$ cat config.mk
export PLATFORM = asap7
export DESIGN_NAME = multicycle_ctrl_flat
export DESIGN_NICKNAME = d
export VERILOG_FILES = /design/src/rtl/multicycle_ctrl.sv /design/src/rtl/multicycle_ctrl_if.sv /design/src/flat_wrapper.sv
export SDC_FILE = /design/constraint.sdc
export NUM_CORES = 1
export LEC_CHECK = 0
export BUFFER_PORTS_ARGS = -buffer_cell BUFx2_ASAP7_75t_R
export CORE_MARGIN = 1
export CORE_UTILIZATION = 40
export CORNER = TC
export DETAILED_ROUTE_END_ITERATION = 12
export PLACE_DENSITY = 0.83
export SLEW_MARGIN = 40
export SYNTH_ARGS = -nofsm -noshare
export SYNTH_HDL_FRONTEND = slang
export SYNTH_SLANG_ARGS = --single-unit
export TNS_END_PERCENT = 5
$ cat constraint.sdc
# times in ps, capacitances in fF
create_clock -name clk -period 200 [get_ports clk]
set_input_delay 30 -clock clk [delete_from_list [all_inputs] [get_ports clk]]
set_output_delay 30 -clock clk [all_outputs]
set_load 0.5 [all_outputs]
$ cat src/rtl/multicycle_ctrl.sv
// Multicycle MIPS-style main controller: Moore FSM
// driving PC, memory, IR, register-file and ALU strobes.
package mc_pkg;
  localparam logic [2:0] ALU_AND = 3'b000;
  localparam logic [2:0] ALU_OR  = 3'b001;
  localparam logic [2:0] ALU_ADD = 3'b010;
  localparam logic [2:0] ALU_SUB = 3'b110;
  localparam logic [2:0] ALU_SLT = 3'b111;

  localparam logic [5:0] OP_LW   = 6'b100011;
  localparam logic [5:0] OP_SW   = 6'b101011;
  localparam logic [5:0] OP_RTY  = 6'b000000;
  localparam logic [5:0] OP_BEQ  = 6'b000100;
  localparam logic [5:0] OP_ADDI = 6'b001000;
  localparam logic [5:0] OP_J    = 6'b000010;

  localparam logic [5:0] FN_ADD = 6'b100000;
  localparam logic [5:0] FN_SUB = 6'b100010;
  localparam logic [5:0] FN_AND = 6'b100100;
  localparam logic [5:0] FN_OR  = 6'b100101;
  localparam logic [5:0] FN_SLT = 6'b101010;

  typedef enum logic [3:0] {
    S_FETCH  = 4'd0,
    S_DECODE = 4'd1,
    S_MEMADR = 4'd2,
    S_MEMRD  = 4'd3,
    S_MEMWB  = 4'd4,
    S_MEMWR  = 4'd5,
    S_EXEC   = 4'd6,
    S_ALUWB  = 4'd7,
    S_BRANCH = 4'd8,
    S_ADDIEX = 4'd9,
    S_ADDIWB = 4'd10,
    S_JUMP   = 4'd11
  } state_t;
endpackage

module multicycle_ctrl
  import mc_pkg::*;
(
  input  logic clk,
  input  logic rst_n,
  multicycle_ctrl_if.master bus
);

  state_t     state_q;
  state_t     state_d;
  logic       op_ok;
  logic       fn_ok;
  logic [2:0] fn_alu;

  logic [2:0] alu_c;
  logic       src_a;
  logic [1:0] src_b;
  logic [1:0] pcs;
  logic       pc_wr;
  logic       iord_c;
  logic       irw_c;
  logic       mw_c;
  logic       rd_c;
  logic       m2r_c;
  logic       rw_c;
  logic       ill_c;

  // State register; reset is asynchronous so it can abort mid-instruction
  always_ff @(posedge clk or negedge rst_n) begin
    if (!rst_n) begin
      state_q <= S_FETCH;
    end else begin
      state_q <= state_d;
    end
  end

  // Opcode legality, consulted only while in DECODE
  always_comb begin
    op_ok = 1'b1;
    unique case (1'b1)
      (bus.opcode == OP_LW):   op_ok = 1'b1;
      (bus.opcode == OP_SW):   op_ok = 1'b1;
      (bus.opcode == OP_RTY):  op_ok = 1'b1;
      (bus.opcode == OP_BEQ):  op_ok = 1'b1;
      (bus.opcode == OP_ADDI): op_ok = 1'b1;
      (bus.opcode == OP_J):    op_ok = 1'b1;
      default:                 op_ok = 1'b0;
    endcase
  end

  // R-type funct to ALU command; unknown funct falls back to ADD
  always_comb begin
    fn_ok  = 1'b1;
    fn_alu = ALU_ADD;
    unique case (1'b1)
      (bus.funct == FN_ADD): fn_alu = ALU_ADD;
      (bus.funct == FN_SUB): fn_alu = ALU_SUB;
      (bus.funct == FN_AND): fn_alu = ALU_AND;
      (bus.funct == FN_OR):  fn_alu = ALU_OR;
      (bus.funct == FN_SLT): fn_alu = ALU_SLT;
      default: begin
        fn_ok  = 1'b0;
        fn_alu = ALU_ADD;
      end
    endcase
  end

  // Next-state logic; unused codes recover to FETCH
  always_comb begin
    state_d = S_FETCH;
    case (state_q)
      S_FETCH: state_d = S_DECODE;
      S_DECODE: begin
        unique case (1'b1)
          (bus.opcode == OP_LW):   state_d = S_MEMADR;
          (bus.opcode == OP_SW):   state_d = S_MEMADR;
          (bus.opcode == OP_RTY):  state_d = S_EXEC;
          (bus.opcode == OP_BEQ):  state_d = S_BRANCH;
          (bus.opcode == OP_ADDI): state_d = S_ADDIEX;
          (bus.opcode == OP_J):    state_d = S_JUMP;
          default:                 state_d = S_FETCH;
        endcase
      end
      S_MEMADR: begin
        if (bus.opcode == OP_LW) begin
          state_d = S_MEMRD;
        end else begin
          state_d = S_MEMWR;
        end
      end
      S_MEMRD:  state_d = S_MEMWB;
      S_MEMWB:  state_d = S_FETCH;
      S_MEMWR:  state_d = S_FETCH;
      S_EXEC: begin
        if (fn_ok) begin
          state_d = S_ALUWB;
        end else begin
          state_d = S_FETCH;
        end
      end
      S_ALUWB:  state_d = S_FETCH;
      S_BRANCH: state_d = S_FETCH;
      S_ADDIEX: state_d = S_ADDIWB;
      S_ADDIWB: state_d = S_FETCH;
      S_JUMP:   state_d = S_FETCH;
      default:  state_d = S_FETCH;
    endcase
  end

  // Moore output decode; everything idles at 0 unless a state claims it
  always_comb begin
    alu_c  = ALU_AND;
    src_a  = 1'b0;
    src_b  = 2'b00;
    pcs    = 2'b00;
    pc_wr  = 1'b0;
    iord_c = 1'b0;
    irw_c  = 1'b0;
    mw_c   = 1'b0;
    rd_c   = 1'b0;
    m2r_c  = 1'b0;
    rw_c   = 1'b0;
    ill_c  = 1'b0;
    case (state_q)
      S_FETCH: begin
        irw_c = 1'b1;
        src_b = 2'b01;
        alu_c = ALU_ADD;
        pc_wr = 1'b1;
      end
      S_DECODE: begin
        src_b = 2'b11;
        alu_c = ALU_ADD;
        ill_c = !op_ok;
      end
      S_MEMADR: begin
        src_a = 1'b1;
        src_b = 2'b10;
        alu_c = ALU_ADD;
      end
      S_MEMRD: begin
        iord_c = 1'b1;
      end
      S_MEMWB: begin
        m2r_c = 1'b1;
        rw_c  = 1'b1;
      end
      S_MEMWR: begin
        iord_c = 1'b1;
        mw_c   = 1'b1;
      end
      S_EXEC: begin
        src_a = 1'b1;
        alu_c = fn_alu;
        ill_c = !fn_ok;
      end
      S_ALUWB: begin
        rd_c = 1'b1;
        rw_c = 1'b1;
      end
      S_BRANCH: begin
        src_a = 1'b1;
        alu_c = ALU_SUB;
        pcs   = 2'b01;
        pc_wr = bus.zero_flag;
      end
      S_ADDIEX: begin
        src_a = 1'b1;
        src_b = 2'b10;
        alu_c = ALU_ADD;
      end
      S_ADDIWB: begin
        rw_c = 1'b1;
      end
      S_JUMP: begin
        pcs   = 2'b10;
        pc_wr = 1'b1;
      end
      default: begin
        alu_c = ALU_AND;
      end
    endcase
  end

  // PC and IR writes are held off while reset is asserted
  always_comb begin
    bus.alu_control   = alu_c;
    bus.alu_src_a     = src_a;
    bus.alu_src_b     = src_b;
    bus.pc_src        = pcs;
    bus.pc_en         = pc_wr & rst_n;
    bus.iord          = iord_c;
    bus.ir_write      = irw_c & rst_n;
    bus.mem_write     = mw_c;
    bus.reg_dst       = rd_c;
    bus.mem_to_reg    = m2r_c;
    bus.reg_write     = rw_c;
    bus.illegal_instr = ill_c & rst_n;
    bus.state         = state_q;
  end

endmodule
$ cat src/rtl/multicycle_ctrl_if.sv
// Control/datapath bundle for the multicycle controller.
// master = controller side, slave = datapath side.
interface multicycle_ctrl_if;
  logic [5:0] opcode;
  logic [5:0] funct;
  logic       zero_flag;
  logic [2:0] alu_control;
  logic       alu_src_a;
  logic [1:0] alu_src_b;
  logic [1:0] pc_src;
  logic       pc_en;
  logic       iord;
  logic       ir_write;
  logic       mem_write;
  logic       reg_dst;
  logic       mem_to_reg;
  logic       reg_write;
  logic       illegal_instr;
  logic [3:0] state;

  modport master (
    input  opcode,
    input  funct,
    input  zero_flag,
    output alu_control,
    output alu_src_a,
    output alu_src_b,
    output pc_src,
    output pc_en,
    output iord,
    output ir_write,
    output mem_write,
    output reg_dst,
    output mem_to_reg,
    output reg_write,
    output illegal_instr,
    output state
  );

  modport slave (
    output opcode,
    output funct,
    output zero_flag,
    input  alu_control,
    input  alu_src_a,
    input  alu_src_b,
    input  pc_src,
    input  pc_en,
    input  iord,
    input  ir_write,
    input  mem_write,
    input  reg_dst,
    input  mem_to_reg,
    input  reg_write,
    input  illegal_instr,
    input  state
  );
endinterface

$ cat src/flat_wrapper.sv
// flat-port wrapper written by rule: the top's interface ports become plain ports
module multicycle_ctrl_flat import mc_pkg::*;
  (clk, rst_n, bus_opcode, bus_funct, bus_zero_flag, bus_alu_control, bus_alu_src_a, bus_alu_src_b, bus_pc_src, bus_pc_en, bus_iord, bus_ir_write, bus_mem_write, bus_reg_dst, bus_mem_to_reg, bus_reg_write, bus_illegal_instr, bus_state);
  multicycle_ctrl_if bus_i ();
  input  logic clk;
  input  logic rst_n;
  input wire logic [$bits(bus_i.opcode)-1:0] bus_opcode;
  input wire logic [$bits(bus_i.funct)-1:0] bus_funct;
  input wire logic [$bits(bus_i.zero_flag)-1:0] bus_zero_flag;
  output wire logic [$bits(bus_i.alu_control)-1:0] bus_alu_control;
  output wire logic [$bits(bus_i.alu_src_a)-1:0] bus_alu_src_a;
  output wire logic [$bits(bus_i.alu_src_b)-1:0] bus_alu_src_b;
  output wire logic [$bits(bus_i.pc_src)-1:0] bus_pc_src;
  output wire logic [$bits(bus_i.pc_en)-1:0] bus_pc_en;
  output wire logic [$bits(bus_i.iord)-1:0] bus_iord;
  output wire logic [$bits(bus_i.ir_write)-1:0] bus_ir_write;
  output wire logic [$bits(bus_i.mem_write)-1:0] bus_mem_write;
  output wire logic [$bits(bus_i.reg_dst)-1:0] bus_reg_dst;
  output wire logic [$bits(bus_i.mem_to_reg)-1:0] bus_mem_to_reg;
  output wire logic [$bits(bus_i.reg_write)-1:0] bus_reg_write;
  output wire logic [$bits(bus_i.illegal_instr)-1:0] bus_illegal_instr;
  output wire logic [$bits(bus_i.state)-1:0] bus_state;
  assign bus_i.opcode = bus_opcode;
  assign bus_i.funct = bus_funct;
  assign bus_i.zero_flag = bus_zero_flag;
  assign bus_alu_control = bus_i.alu_control;
  assign bus_alu_src_a = bus_i.alu_src_a;
  assign bus_alu_src_b = bus_i.alu_src_b;
  assign bus_pc_src = bus_i.pc_src;
  assign bus_pc_en = bus_i.pc_en;
  assign bus_iord = bus_i.iord;
  assign bus_ir_write = bus_i.ir_write;
  assign bus_mem_write = bus_i.mem_write;
  assign bus_reg_dst = bus_i.reg_dst;
  assign bus_mem_to_reg = bus_i.mem_to_reg;
  assign bus_reg_write = bus_i.reg_write;
  assign bus_illegal_instr = bus_i.illegal_instr;
  assign bus_state = bus_i.state;
  multicycle_ctrl u_core (.clk(clk), .rst_n(rst_n), .bus(bus_i));
endmodule
# Yosys cells after proc, flatten, opt, wreduce, memory -nomap -nowiden
# Cells that the tools add are included.
# op_classes
n_addsub,0
n_mul,0
div,0
magnitude_cmp,0
eq_ne,21
shifts,0
muxes,19
bitwise_logic,3
reduce_logical,13
# op_table
operator,n
$eq 6x6->1 const B,7
$pmux 4 s6,1
$pmux 4 s5,1
$eq 4x3->1 const B,4
$eq 4x4->1 const B,4
$pmux 3 s4,1
$mux 1,9
$pmux 3 s3,1
$eq 4x2->1 const B,2
$reduce_or 2->1,4
$reduce_or 4->1,2
$eq 6x2->1 const B,1
$eq 6x3->1 const B,1
$eq 6x4->1 const B,1
$logic_not 6->1,1
$mux 3,2
$pmux 2 s3,1
$reduce_or 6->1,1
$reduce_or 5->1,1
$eq 4x1->1 const B,1
$logic_not 4->1,1
$pmux 1 s2,2
$pmux 2 s2,1
$and 1x1->1,3
other kinds (2),3
# word_totals
regBits,4
latch_bits,0
ramBits,0
mem_bits_ro,0
out_inout_bits,20
memories,0

# Longest topological paths before layout
# Gate-level depths: netlist of the first run.
# logic_depth
depth_word,6
depth_mapped,5
depth_no_buf,4

# Least setup slack after synthesis of the first run
# No wires, ideal clock.
# synth_path
kind,flip-flop to output port
start,register u_core.state_q[2] (netlist: u_core.bus.state[2])
end,output port bus_alu_control[0]
arrival_ps,191.0
t_required_ps,170.0
path_slack_ps,-21.0
stages_incl_launch_ff,5
path_cell_list,DFFASRHQNx1 > INVx3 > AND4x1 > AND3x1 > AO32x1
# synth_via
elab_chain_len,3
elab_cells_between_ends,8
# synth_lines
element,line,rtl
from (decl),multicycle_ctrl.sv:47,state_t state_q;
from (signal assigned),multicycle_ctrl.sv:71,state_q <= state_d;
$eq 4x4->1 (tied with other cells),multicycle_ctrl.sv:162,case (state_q)
$reduce_or 4->1 (no source line),-,
$pmux 3 s3 (*),multicycle_ctrl.sv:162,
to (decl),flat_wrapper.sv:10,output wire logic [$bits(bus_i.alu_control)-1:0] bus_alu_control;
# Every way passes the cells marked *; elsewhere a longest branch is shown, timed or not.

# Worst setup path in the final report of the first run
# layout_path
start,register u_core.state_q[1] (netlist: u_core.bus.state[1])
end,output port bus_pc_en
# layout_via
elab_chain_len,4
elab_cells_between_ends,6
# layout_lines
element,line,rtl
$eq 4x4->1 / $logic_not 4->1 (equally long branches),multicycle_ctrl.sv:162,
$reduce_or 2->1 (no source line),-,
$pmux 1 s2 (*),multicycle_ctrl.sv:162,
$and 1x1->1 (*),multicycle_ctrl.sv:229,bus.pc_en = pc_wr & rst_n;
to (decl),flat_wrapper.sv:14,output wire logic [$bits(bus_i.pc_en)-1:0] bus_pc_en;
# Marks and branches as above.

==> flow_summary.json, run 1 <==
{
  "end_kind": "output port",
  "p_seq_share_pct": 14.3,
  "first_global_vias": 1097,
  "synth.most_common_cell": "AND3x1",
  "rsz0062_at_grt": "yes",
  "relSlewSlack_pct": 86.4,
  "r2r_start": "u_core.bus.state[3]",
  "yosysTopAreaCell": "DFFASRHQNx1",
  "finalMaxSlewViolations": 0,
  "pwr-share-clk_pct": 10.7,
  "wl_per_cell_um": 1.47,
  "insertion_delay_ps": 34,
  "hp-class": "in2async",
  "yosys_warnings": 1,
  "violations": "negative setup slack",
  "setup_viol": 20,
  "cp_slowest_stage_delay_ps": 71,
  "nNetsFinal": 162,
  "critPathTopFamily": "flip-flops",
  "critPathKind": "reg2out",
  "synth_cell_types": 32,
  "yosys.area.top_type_share_pct": 16.6,
  "whs_ps": 9.45,
  "ys_seq_area_share_pct": 16.6,
  "post-route-period-util_pct": 131,
  "grt_pass1_wl_um": 436,
  "cts_sinks": 4,
  "io_buffers": 34,
  "r2r_end": "u_core.bus.state[2]",
  "netlist_area_um2": 9.13,
  "dp_slack_ps": -30.0,
  "period_minus_slack_ps": 263,
  "syn_to_final_growth_pct": 68.9,
  "cts_buffer_depth": 2,
  "synthArstFlopShare_pct": 100,
  "cts_inserted_buffers": 3,
  "worst_slack_ps": -62.9,
  "die-area_um2": 45.9,
  "max_freq_mhz": 3800,
  "grt.total_usage_pct": 7.33,
  "synth_area_leaders": "DFFASRHQNx1 (17%), AND3x1 (11%), AO21x1 (6.7%)",
  "ys_top_cells_by_count": "AND3x1 (11), AO21x1 (7), AND4x1 (5), INVx1 (5)",
  "rr_worst_depth": 5,
  "initial_core_util_pct": 42.3,
  "grt.overflow.total": 0,
  "io_pins": 35,
  "power_frac_comb_pct": 75.0,
  "die_h_um": 6.78,
  "critPathBufInv": 2,
  "largest_reg_flops": 4,
  "synth_flop_cell": "DFFASRHQNx1",
  "intPower_uw": 139,
  "drc": 0,
  "tightestPinTransition_ps": 43.4,
  "cpMostUsedCell": "BUFx3",
  "worst_setup_path_start_kind": "flop",
  "final_util_pct": 71.5,
  "ys_ff_latch": 4,
  "gp_congestion": 0.509,
  "placedCellCount": 174,
  "power_density_nw_per_um2": 14400,
  "r2r_slack_ps": -14,
  "dpl.hpwl_um": 228,
  "syn_inst": 80,
  "num_rows": 17,
  "final_cells": 179,
  "status": "finished with violations",
  "final_antenna_net_count": 0,
  "p_switching_uw": 83.3,
  "wl_um": 264,
  "drive_gt1_share_pct": 62.8,
  "drt-initial-drc-count": 4,
  "p_leak_uw": 0.0163,
  "crit_path_cell_trace": "BUFx3, NOR2x1, AND3x1, AO21x1, AO21x2, BUFx3",
  "critPathRequiredTime_ps": 170,
  "drtPass1Iterations": 4,
  "vias": 1028,
  "syn_avg_cell_area_um2": 0.114,
  "diodes": 0,
  "p_total_uw": 223,
  "worst_path_max_delay_cell": "DFFASRHQNx1",
  "avgViaCountPerCell": 5.74,
  "ir_worst_vdd_mv": 4.63,
  "drv_cap": 0,
  "critical_path_arrival_ps": 233,
  "die_w_um": 6.78,
  "core_um2": 21.6,
  "hold_violations": 0,
  "cts_tree": "done",
  "htreeDepth": 1,
  "skew_ps": 1.47,
  "crit_start": "u_core.bus.state[1]",
  "grt_max_degree": 13,
  "cts.clk_slew.worst_paths_ps": 10,
  "p_sw_share_pct": 37.4,
  "worstPathMaxFanout": 6,
  "cts-root-buf": "BUFx2"
}
-- layout make-up --
class	count	area (um^2)
repair buffers	63	5.32
fillers	130	6.15
tie cells	4	0.175
flip-flops and latches	4	1.52
well taps	34	0.991
inverters	9	0.467
clock buffers	3	0.219
multi-input cells	62	6.72
-- worst max path at each step --
| stage | endpoint | slack (ps) | depth (start not counted) |
|---|---|---|---|
| final | bus_pc_en | -63 | 6 |
| after global placement | bus_alu_control[0] | -28 | 5 |
| after detailed placement | bus_pc_en | -30 | 6 |
| after CTS | bus_pc_en | -63 | 6 |
| after floorplan | bus_alu_control[0] | -20 | 4 |
| after global routing | bus_pc_en | -69 | 6 |
-- what timing repair did --
action,CTS,global route
endpoints found under the hold margin,4,0
gates resized for setup,9,0
setup buffers,1,0
setup endpoints to repair,20,20
hold buffers,1,0
pin swaps,4,0
-- cell families (layout without fill, tap and decap cells) --
logic type | after synthesis | count (layout) | share of synthesized area [%]
DFF | 4 | 4 | 16.6
xor gates and xnor gates | 3 | 3 | 5.43
and+or+nand+nor | 36 | 36 | 36.9
other | 1 | 4 | 0.479
buffers and inverters | 13 | 75 | 9.27
AOI/OAI and AO/OA | 23 | 23 | 31.3
-- power by group through the flow --
stage	registers, uW	clock network [uW]	logic (uW)
3_3_place_gp	31.9	0	157
6_report	31.9	23.9	167
5_1_grt	32.1	25.2	174
2_1_floorplan	31.8	0	82.8
3_5_place_dp	32.1	0	160
4_1_cts	31.8	23.9	167
-- routing by layer --
layer	routed length [um]	global-route usage, %
M7	0	0
M2	82	12.7
M6	0	0
M3	141	17.9
M5	10	2.17
M4	30	2.31
-- cells in the final DEF (no fill, tap or decap), drive strengths merged, types with 3 or more instances in the layout --
cell,n
DFFASRHQN,4
AND4,6
AND3,12
AND2,4
NAND2,3
INV,9
TIEHI,4
OA21,3
NOR2,4
AO32,4
AO21,8
BUF,66
-- through the flow --
step / area (um^2) / setup TNS, ps
floorplan: 9.26 / -67.7
global placement: 14.8 / -187
detailed placement: 14.8 / -212
CTS: 15.4 / -739
global route: 15.4 / -861
finish: 15.4 / -742
(Power assumes the default switching activity.)
==> run 2: changes to the inputs <==
Settings changed: GPL_TIMING_DRIVEN set to 0, RECOVER_POWER set to 50.
==> flow_summary.json, run 2 (synthesis results as in run 1) <==
{
  "syn_to_final_growth_pct": 58.5,
  "final_antenna_net_count": 0,
  "core_um2": 21.6,
  "max_freq_mhz": 3780,
  "first_global_vias": 1022,
  "cts-root-buf": "BUFx2",
  "rr_worst_depth": 6,
  "critical_path_arrival_ps": 234,
  "die_w_um": 6.78,
  "whs_ps": 10.0,
  "vias": 975,
  "grt.total_usage_pct": 7.13,
  "ir_worst_vdd_mv": 6.85,
  "insertion_delay_ps": 34,
  "status": "finished with violations",
  "largest_reg_flops": 4,
  "nNetsFinal": 151,
  "wl_um": 250,
  "dpl.hpwl_um": 189,
  "setup_tns_ps": -858,
  "die_h_um": 6.78,
  "drt-initial-drc-count": 36,
  "io_buffers": 34,
  "finalMaxSlewViolations": 0,
  "worst_path_max_delay_cell": "DFFASRHQNx1",
  "violations": "negative setup slack",
  "crit_path_cell_trace": "INVx3, BUFx3, AND2x2, AND3x1, AO21x1, BUFx2",
  "worst_setup_path_start_kind": "flop",
  "rsz0062_at_grt": "yes",
  "worst_slack_ps": -64.3,
  "grt.overflow.total": 0,
  "hold_violations": 0,
  "period_minus_slack_ps": 264,
  "avgViaCountPerCell": 5.80,
  "cts_buffer_depth": 2,
  "cp_slowest_stage_delay_ps": 79,
  "diodes": 0,
  "post-route-period-util_pct": 132,
  "cts.clk_slew.worst_paths_ps": 9,
  "critPathKind": "reg2out",
  "num_rows": 17,
  "initial_core_util_pct": 42.3,
  "drv_cap": 0,
  "p_leak_uw": 0.0150,
  "cts_tree": "done",
  "grt_pass1_wl_um": 415,
  "gp_congestion": 0.496,
  "skew_ps": 1.51,
  "fillers": 126,
  "most-common-layout-cells": "BUFx2 (33), BUFx3 (17), AND3x1 (11), AO21x1 (7)",
  "wl_per_cell_um": 1.49,
  "grt_max_degree": 11,
  "htreeDepth": 1,
  "power_density_nw_per_um2": 14900,
  "drtPass1Iterations": 3,
  "worstPathMaxFanout": 4,
  "drc": 0,
  "final_util_pct": 67.1,
  "die-area_um2": 45.9,
  "drive_gt1_share_pct": 59.7,
  "tightestPinTransition_ps": 61.4,
  "io_pins": 35,
  "cts_sinks": 4,
  "end_kind": "output port",
  "relSlewSlack_pct": 80.8,
  "cts_inserted_buffers": 3,
  "setup_viol": 20,
  "final_common_cell": "BUFx2",
  "hp-class": "in2async",
  "critPathRequiredTime_ps": 170
}
run 2: cell types whose count changed in the layout (fill, tap and decap cells not counted), sizes merged:
| cell | delta |
|---|---|
| BUF | -11 |
run 2: routing by layer:
metal,track usage [%],routed length (um),vias to the layer above
M1,-,-,404
M2,14.5,81,496
M3,15.0,123,61
M4,2.79,35,14
M5,2.27,9,0
M6,0,0,0
M7,0,0,-
run 2: area by class of cell:
class	count	area [um^2]	share of cell area [%]
Tie cell	4	0.175	1.21
Tap cell	34	0.991	6.85
Buffer	4	0.525	3.63
Sequential cell	4	1.52	10.5
Timing Repair Buffer	48	3.85	26.6
Inverter	9	0.467	3.23
Clock buffer	3	0.219	1.51
Multi-Input combinational cell	62	6.72	46.5
run 2: timing repair:
action                                  4_1_cts  5_1_grt
pin swaps                                    10        1
setup buffers                                13        0
gates resized for setup                       8        3
endpoints found under the setup margin       20       21
hold endpoints to repair                      4        0
hold buffers                                  1        0
run 2: where the power goes:
group	internal, uW	leakage (uW)	switching (uW)
registers	25.4	0.000611	7.19
logic	93.6	0.0141	65.0
clock network	15.0	0.000205	8.71
run 2: path summary, 6_finish.rpt:
| check | from | to | slack (ps) |
|---|---|---|---|
| worst min register to register | u_core.bus.state[0] | u_core.bus.state[3] | 97 |
| worst min-delay path | rst_n | u_core.bus.state[0] | 10 |
| max in group asynchronous | rst_n | u_core.bus.state[3] | 177 |
| min in group clk | bus_opcode[4] | u_core.bus.state[2] | 41 |
| worst max-delay path | u_core.bus.state[2] | bus_reg_write | -64 |
| worst max register to register | u_core.bus.state[2] | u_core.bus.state[2] | -34 |
run 2: metrics by stage:
| stage | area, um^2 | cells | worst slack [ps] | total power [uW] |
|---|---|---|---|---|
| floorplan | 9.26 | 83 | -19.5 | 115 |
| CTS | 14.4 | 168 | -63.0 | 214 |
| detailed placement | 12.7 | 151 | -53.3 | 157 |
| global placement | 12.7 | 151 | -53.2 | 156 |
| finish | 14.5 | 168 | -64.3 | 215 |
| global route | 14.5 | 168 | -73.3 | 225 |
run 2: worst max-delay path: cells and delay by family (launching register included):
family | cells | cell delay (ps)
compound gates | 1 | 17
simple gates | 2 | 49
buf+inv | 3 | 54
flops | 1 | 79
==> run 3: changes to the inputs <==
Settings changed: CORE_MARGIN 1 to 0.5, REMOVE_ABC_BUFFERS set to 1.
==> flow_summary.json, run 3 (synthesis results as in run 1) <==
{
  "core_um2": 21.6,
  "vias": 1087,
  "cts_buffer_depth": 2,
  "tightestPinTransition_ps": 51.2,
  "die-area_um2": 33.4,
  "htreeDepth": 1,
  "critPathKind": "reg2out",
  "finalMaxSlewViolations": 0,
  "initial_core_util_pct": 42.3,
  "grt.total_usage_pct": 9.75,
  "die_h_um": 5.78,
  "drv_cap": 0,
  "final_area_um2": 15.0,
  "violations": "negative setup slack",
  "rsz0062_at_grt": "yes",
  "io_pins": 35,
  "p_leak_uw": 0.0158,
  "post-route-period-util_pct": 133,
  "worstPathMaxFanout": 7,
  "period_minus_slack_ps": 266,
  "hp-class": "in2async",
  "io_buffers": 34,
  "nNetsFinal": 152,
  "critPathRequiredTime_ps": 170,
  "relSlewSlack_pct": 84.0,
  "wl_m4_um": 28,
  "ir_worst_vdd_mv": 8.53,
  "first_global_vias": 1003,
  "dpl_cell_area_um2": 12.3,
  "critical_path_arrival_ps": 236,
  "crit_path_end": "bus_iord",
  "setup_tns_ps": -860,
  "worst_slack_ps": -65.6,
  "fillers": 114,
  "diodes": 0,
  "drt-initial-drc-count": 25,
  "drive_gt1_share_pct": 61.5,
  "largest_reg_flops": 4,
  "r2r_end": "u_core.bus.state[2]",
  "dp_slack_ps": -83.6,
  "cts-root-buf": "BUFx2",
  "cts_tree": "done",
  "power_density_nw_per_um2": 15700,
  "setup_viol": 19,
  "grt.overflow.total": 0,
  "most-common-layout-cells": "BUFx2 (29), BUFx3 (21), AND3x1 (11), AO21x1 (7)",
  "wl_per_cell_um": 1.67,
  "crit_start": "u_core.bus.state[1]",
  "cts_sinks": 4,
  "avgViaCountPerCell": 6.43,
  "final_common_cell": "BUFx2",
  "dr_wl_m3_um": 155,
  "syn_to_final_growth_pct": 64.5,
  "max_freq_mhz": 3770,
  "drc": 0,
  "gp_congestion": 0.484,
  "end_kind": "output port",
  "wirelength_m2_um": 84,
  "hold_violations": 0,
  "wl_um": 283,
  "grt_pass1_wl_um": 417,
  "insertion_delay_ps": 35,
  "dpl.hpwl_um": 164,
  "grt_max_degree": 15,
  "num_rows": 17,
  "rr_worst_depth": 6,
  "status": "finished with violations",
  "cts_inserted_buffers": 3,
  "cts.clk_slew.worst_paths_ps": 11,
  "r2r_slack_ps": -35,
  "die_w_um": 5.78,
  "skew_ps": 2.13,
  "final_antenna_net_count": 0,
  "r2r_start": "u_core.bus.state[2]",
  "worst_setup_path_start_kind": "flop",
  "drtPass1Iterations": 2
}
run 3: where the power goes:
group	internal [uW]	leakage [uW]	switching (uW)
Combinational	103	0.0150	76.5
Clock	15.1	0.000205	9.95
Sequential	25.4	0.000611	5.23
run 3: repair_timing:
action | in CTS | in global routing
hold buffers | 1 | 0
pin swaps | 14 | 4
setup endpoints to repair | 24 | 19
hold endpoints to repair | 4 | 0
setup buffers | 12 | 6
resized for setup | 15 | 6
run 3: final cells by class:
cell class	count	area [um^2]	area share, %
repair buffers	53	4.58	30.5
well taps	34	0.991	6.60
clock buffers	3	0.219	1.46
multi-input cells	62	7.07	47.1
flip-flops and latches	4	1.52	10.1
inverters	9	0.467	3.11
tie cells	4	0.175	1.17
run 3: how the worst min path moves through the flow:
| stage | cells past startpoint | endpoint | slack, ps |
|---|---|---|---|
| 2_1_floorplan | 0 | u_core.bus.state[0] | 9 |
| 3_3_place_gp | 1 | u_core.bus.state[1] | 29 |
| 3_5_place_dp | 1 | u_core.bus.state[1] | 29 |
| 4_1_cts | 2 | u_core.bus.state[1] | 8 |
| 5_1_grt | 2 | u_core.bus.state[1] | 9 |
| 6_report | 2 | u_core.bus.state[1] | 8 |
run 3: worst max-delay path: stages (launching register included):
cell and delay (ps):
DFFASRHQNx1 69, BUFx6f 29, BUFx4f 23, XOR2x2 34, AND3x1 25, BUFx2 18
run 3: through the flow:
step	util (%)	hold WS [ps]	power [uW]	cells
final	69.6	8.01	235	169
after global routing	69.6	8.71	242	169
after CTS	65.2	7.83	211	163
after detailed placement	57.3	28.9	149	147
after global placement	57.3	28.6	147	147
after floorplan	-	8.84	107	79
run 3: layer usage:
layer / track usage, % / vias to the layer above / part of all wire (%)
M5: 3.39 / 0 / 4.9
M4: 1.77 / 30 / 9.9
M7: 0 / - / 0
M6: 0 / 0 / 0
M2: 19.6 / 556 / 30
M3: 22.2 / 96 / 55
M1: - / 405 / -
